**config.mk**
```make
export PLATFORM = asap7
export DESIGN_NAME = load_store_unit
export DESIGN_NICKNAME = d
export VERILOG_FILES = /design/src/rtl/lsu_pkg.sv /design/src/rtl/lsu_align.sv /design/src/rtl/load_store_unit.sv
export SDC_FILE = /design/constraint.sdc
export NUM_CORES = 1
export LEC_CHECK = 0
export ABC_AREA = 1
export ABC_CLOCK_PERIOD_IN_PS = 488
export BUFFER_PORTS_ARGS = -buffer_cell BUFx4_ASAP7_75t_R
export CORE_UTILIZATION = 33
export CORNER = WC
export DETAILED_ROUTE_END_ITERATION = 8
export GPL_TIMING_DRIVEN = 1
export HOLD_SLACK_MARGIN = 5.0
export MAX_ROUTING_LAYER = M5
export PLACE_DENSITY = 0.59
export SLEW_MARGIN = 15
export SYNTH_ARGS = -nofsm -noshare
export SYNTH_HDL_FRONTEND = slang
export SYNTH_SLANG_ARGS = --single-unit
```
**constraint.sdc**
```tcl
# times in ps, capacitances in fF
create_clock -name clk_i -period 488 [get_ports clk_i]
set_input_delay 0 -clock clk_i [delete_from_list [all_inputs] [get_ports clk_i]]
set_output_delay 0 -clock clk_i [all_outputs]
set_load 0.5 [all_outputs]
```
**src/rtl/lsu_pkg.sv**
```systemverilog
// Shared types for the load/store unit: access sizes and controller states.
package lsu_pkg;

  typedef enum logic [1:0] {
    MEM_BYTE = 2'b00,
    MEM_HALF = 2'b01,
    MEM_WORD = 2'b10
  } mem_size_t;

  typedef enum logic [1:0] {
    IDLE  = 2'b00,
    READ  = 2'b01,
    WRITE = 2'b10,
    RESP  = 2'b11
  } lsu_state_t;

endpackage

```
**src/rtl/lsu_align.sv**
```systemverilog
// Lane steering for the load/store unit: load extraction with sign/zero
// extension, sub-word store merge into a full word, and alignment check.
module lsu_align
  import lsu_pkg::*;
(
  input  logic [31:0] word_i,
  input  logic [1:0]  lane_i,
  input  logic [1:0]  size_i,
  input  logic        unsigned_i,
  input  logic [31:0] store_data_i,
  output logic [31:0] load_data_o,
  output logic [31:0] merged_o,
  output logic        misaligned_o
);

  logic [7:0]  byte_v;
  logic [15:0] half_v;

  assign byte_v = word_i[{lane_i, 3'b000} +: 8];
  assign half_v = word_i[{lane_i[1], 4'b0000} +: 16];

  always_comb begin
    load_data_o  = word_i;
    merged_o     = word_i;
    misaligned_o = 1'b0;
    case (size_i)
      MEM_BYTE: begin
        load_data_o = {{24{~unsigned_i & byte_v[7]}}, byte_v};
        merged_o[{lane_i, 3'b000} +: 8] = store_data_i[7:0];
      end
      MEM_HALF: begin
        load_data_o = {{16{~unsigned_i & half_v[15]}}, half_v};
        merged_o[{lane_i[1], 4'b0000} +: 16] = store_data_i[15:0];
        misaligned_o = lane_i[0];
      end
      MEM_WORD: begin
        merged_o     = store_data_i;
        misaligned_o = |lane_i;
      end
      default: begin
        // size 2'b11 is not a legal access; treat it like a misalignment
        load_data_o  = '0;
        misaligned_o = 1'b1;
      end
    endcase
  end

endmodule

```
**src/rtl/load_store_unit.sv**
```systemverilog
// Load/store unit: turns datapath byte/half/word requests into word-aligned
// cache transactions, using read-modify-write for sub-word stores.
module load_store_unit
  import lsu_pkg::*;
#(
  parameter int ADDR_SIZE = 32,
  parameter int WORD_SIZE = 32
) (
  input  logic                 clk_i,
  input  logic                 reset_ni,
  input  logic                 req_valid_i,
  output logic                 req_ready_o,
  input  logic                 req_store_i,
  input  logic [1:0]           req_size_i,
  input  logic                 req_unsigned_i,
  input  logic [ADDR_SIZE-1:0] req_addr_i,
  input  logic [WORD_SIZE-1:0] req_data_i,
  output logic                 resp_valid_o,
  output logic [WORD_SIZE-1:0] resp_data_o,
  output logic                 resp_error_o,
  output logic                 cache_valid_o,
  output logic                 cache_write_o,
  output logic [ADDR_SIZE-1:0] cache_addr_o,
  output logic [WORD_SIZE-1:0] cache_data_o,
  input  logic                 cache_ready_i,
  input  logic [WORD_SIZE-1:0] cache_data_i
);

  // Handshakes: a transfer happens on a rising edge where valid && ready are
  // both high. req_ready_o is high only in IDLE; cache_* outputs stay stable
  // from assertion of cache_valid_o until the edge where cache_ready_i is high.

  lsu_state_t           state_q;
  logic                 store_q, unsigned_q;
  logic [1:0]           size_q, lane_q;
  logic [WORD_SIZE-1:0] data_q;
  logic                 resp_valid_q, resp_error_q;
  logic [WORD_SIZE-1:0] resp_data_q, cache_data_q;
  logic                 cache_valid_q, cache_write_q;
  logic [ADDR_SIZE-1:0] cache_addr_q;

  logic [1:0]           al_lane, al_size;
  logic [WORD_SIZE-1:0] al_load, al_merged;
  logic                 al_misaligned;

  // In IDLE the aligner checks the incoming request; afterwards it works on
  // the latched request against the word returned by the cache.
  assign al_lane = (state_q == IDLE) ? req_addr_i[1:0] : lane_q;
  assign al_size = (state_q == IDLE) ? req_size_i : size_q;

  lsu_align u_align (
    .word_i       (cache_data_i),
    .lane_i       (al_lane),
    .size_i       (al_size),
    .unsigned_i   (unsigned_q),
    .store_data_i (data_q),
    .load_data_o  (al_load),
    .merged_o     (al_merged),
    .misaligned_o (al_misaligned)
  );

  always_ff @(posedge clk_i or negedge reset_ni) begin
    if (!reset_ni) begin
      state_q       <= IDLE;
      store_q       <= 1'b0;
      unsigned_q    <= 1'b0;
      size_q        <= 2'b00;
      lane_q        <= 2'b00;
      data_q        <= '0;
      resp_valid_q  <= 1'b0;
      resp_error_q  <= 1'b0;
      resp_data_q   <= '0;
      cache_valid_q <= 1'b0;
      cache_write_q <= 1'b0;
      cache_addr_q  <= '0;
      cache_data_q  <= '0;
    end else begin
      resp_valid_q <= 1'b0;
      case (state_q)
        IDLE: begin
          if (req_valid_i) begin
            store_q      <= req_store_i;
            unsigned_q   <= req_unsigned_i;
            size_q       <= req_size_i;
            lane_q       <= req_addr_i[1:0];
            data_q       <= req_data_i;
            resp_data_q  <= '0;
            resp_error_q <= al_misaligned;
            if (al_misaligned) begin
              resp_valid_q <= 1'b1;
              state_q      <= RESP;
            end else begin
              cache_valid_q <= 1'b1;
              cache_addr_q  <= {req_addr_i[ADDR_SIZE-1:2], 2'b00};
              if (req_store_i && req_size_i == MEM_WORD) begin
                cache_write_q <= 1'b1;
                cache_data_q  <= req_data_i;
                state_q       <= WRITE;
              end else begin
                cache_write_q <= 1'b0;
                cache_data_q  <= '0;
                state_q       <= READ;
              end
            end
          end
        end
        READ: begin
          if (cache_ready_i) begin
            if (store_q) begin
              // second half of read-modify-write: same address, merged word
              cache_write_q <= 1'b1;
              cache_data_q  <= al_merged;
              state_q       <= WRITE;
            end else begin
              cache_valid_q <= 1'b0;
              resp_data_q   <= al_load;
              resp_valid_q  <= 1'b1;
              state_q       <= RESP;
            end
          end
        end
        WRITE: begin
          if (cache_ready_i) begin
            cache_valid_q <= 1'b0;
            cache_write_q <= 1'b0;
            resp_valid_q  <= 1'b1;
            state_q       <= RESP;
          end
        end
        RESP: state_q <= IDLE;
        default: state_q <= IDLE;
      endcase
    end
  end

  assign req_ready_o   = (state_q == IDLE);
  assign resp_valid_o  = resp_valid_q;
  assign resp_data_o   = resp_data_q;
  assign resp_error_o  = resp_error_q;
  assign cache_valid_o = cache_valid_q;
  assign cache_write_o = cache_write_q;
  assign cache_addr_o  = cache_addr_q;
  assign cache_data_o  = cache_data_q;

endmodule

```
==> qor.yml <==
io_buffers: 202
critical-path-slowest-cell: "DFFASRHQNx1"
reg2reg_slack_ps: -0.7
layout_commonest_cell: "BUFx2"
drt_first_iter_violations: 235
cap_violations: 0
critPathLaunchType: "flip-flop"
cp_num_buf_inv: 4
drc: 0
initial_core_util_pct: 33.26
power.density_nw_per_um2: 11730
dp_slack_ps: -21.12
root_buffer: "BUFx4"
vias: 12950
clock_skew_ps: 7.079
synth_largest_area_cell: "DFFASRHQNx1"
worst_ep_required_time_ps: 579
p_leak_uw: 2.343
clockBufferDepth: 2
cts_buffers: 17
path_cells: "BUFx3 -> AOI21x1 -> INVx2 -> NAND2x2 -> BUFx6f -> NAND2x2 -> AOI21x1 -> OAI21x1 -> NOR2x2 -> BUFx12f -> NOR2x1 -> OAI21x1"
path_class: "reg -> reg"
dp_hpwl_mm: 3.147
grt_max_degree: 61
insertion_delay_ps: 129
drive_gt1_share_pct: 39.48
critPathCaptureType: "flip-flop"
grt.overflow.total: 0
h-tree-depth: 4
wl_m3_mm: 2.169
fmax_mhz: 2046
cp_slowest_stage_delay_ps: 112
synth_seq_cells: 138
clock-sinks: 138
netlist.area_leader.share_pct: 36.29
ant_nets: 0
syn_to_final_growth_pct: 47.85
worst_pin_slew_ps: 181.5
grt.total_usage_pct: 13.12
pin_count: 205
cts_tree: "done"
diodes: 0
setup_slack_ps: -0.7281
die_width_um: 22.90
ys_seq_area_share_pct: 36.29
drt_pre_antenna_iters: 4
timing.slew.headroom_pct: 43.27
path_clk_slew_ps: 24
dr_wl_m4_um: 367
routed_wl_mm: 4.367
finalMaxSlewViolations: 0
path_delay_family: "buffers and inverters"
rsz0062_at_grt: "true"
cp.arrival_ps: 579
syn_inst: 1129
via_per_inst: 6.362
grt_pass1_wl_mm: 6.633
status: "finished with violations"
post-route-period-util_pct: 100.1
violations: "setup timing"
crit_fanout: 16
dp.cells: 1620
nNetsFinal: 1974
setup_viol: 2
gp_congestion: 0.6530
routedWlPerCell_um: 2.145
fp.coreArea_sq_um: 433.3
final_cells: 2036
yosys-top-cells-area: "DFFASRHQNx1 36%, OAI21x1 17%, NOR2x1 8.0%, NAND2x1 6.7%, AOI21x1 6.6%"
die_area_sq_um: 524.4
final_cell_mix: "402 x BUFx2, 215 x OAI21x1, 202 x BUFx4"
ir_drop_mv: 4.353
die_h_um: 22.90
avgSynthCellArea_sq_um: 0.1277
min_path_type: "in -> reg"
syn_area_sq_um: 144.2
yosys_warnings: 1
grt_pass1_vias: 12160
fp-row-count: 77
wl_m2_mm: 1.677
hold_viol: 0
power_uw: 2501
synth.distinct_cells: 30
post-route-min-period_ps: 488.7
-- worst register-to-register path: stages (launching register included) --
cell         delay, ps
DFFASRHQNx1        112
BUFx3               43
AOI21x1             26
INVx2               25
NAND2x2             30
BUFx6f              37
NAND2x2             13
AOI21x1             18
OAI21x1             29
NOR2x2              32
BUFx12f             38
NOR2x1              28
OAI21x1             20
-- per-stage QoR --
step	setup TNS, ps	hold slack [ps]	area (sq um)	utilization (%)
3_3_place_gp	-71.44	28.79	177.2	40.90
4_1_cts	-29.06	-38.16	207.2	47.80
2_1_floorplan	-2097	-28.25	151.5	-
3_5_place_dp	-189.4	28.61	177.2	40.90
5_1_grt	-534.4	5.489	213.1	49.18
6_report	-0.9226	14.51	213.1	49.18
-- path summary, 6_finish.rpt --
kind | startpoint | to | cells after the start
max | state_q[1] | resp_data_o[30] | 12
min | cache_data_i[2] | resp_data_o[2] | 7
max reg2reg | state_q[1] | resp_data_o[30] | 12
min reg2reg | cache_valid_o | cache_valid_o | 1
max in group asynchronous | reset_ni | cache_data_o[2] | 7
min in group asynchronous | reset_ni | cache_data_o[11] | 6
-- kinds of logic (layout without fill, tap and decap cells) --
group,count (synthesis),after routing,synth area share (%)
buf+inv,264,879,10.45
simple gates,307,307,21.15
other cells,2,140,0.06069
flops,138,138,36.29
compound gates,418,418,32.05
-- metal layers --
layer | global-route usage, % | share of wire [%]
M7 | - | 0
M6 | - | 0
M5 | 3.021 | 3.5
M4 | 2.648 | 8.4
M3 | 20.26 | 50
M2 | 23.26 | 38
-- where the power goes --
group / leakage, uW / switching (uW) / internal (uW) / total [uW]
logic: 1.94 / 970 / 755 / 1730
clock network: 0.102 / 109 / 153 / 262
registers: 0.305 / 84.4 / 427 / 511
-- final cells by class --
cell class	count	area (sq um)
multi-input cells	725	78.18
fillers	2254	220.2
well taps	154	4.491
clock buffers	23	4.432
clock inverters	8	0.6853
inverters	182	8.296
tie cells	140	6.124
repair buffers	666	58.61
flip-flops and latches	138	52.31
-- state kept, by name, summed over array words and instances, names as in the netlist, 2 cells and up --
register,cells
cache_addr_o,30
size_q,2
state_q,2
lane_q,2
cache_data_o,32
resp_data_o,32
data_q,32
-- synthesized netlist by cell type (all sizes together) --
library cell,number
AOI22,10
NAND2,114
AOI21,82
OA21,3
BUF,82
AND3,4
AO32,1
OAI21,215
AO21,102
INV,182
AND2,3
OR3,9
NOR3,28
TIEHI,1
AOI211,1
DFFASRHQN,138
OAI22,4
NOR2,133
NAND3,16
TIELO,1
-- timing repair --
item	in CTS	in global routing
pin swaps	0	16
setup buffers	1	13
cloned	0	5
endpoints found under the setup margin	70	112
hold buffers	331	35
hold endpoints to repair	276	58
Note: power is estimated with default switching activity, not from simulation.
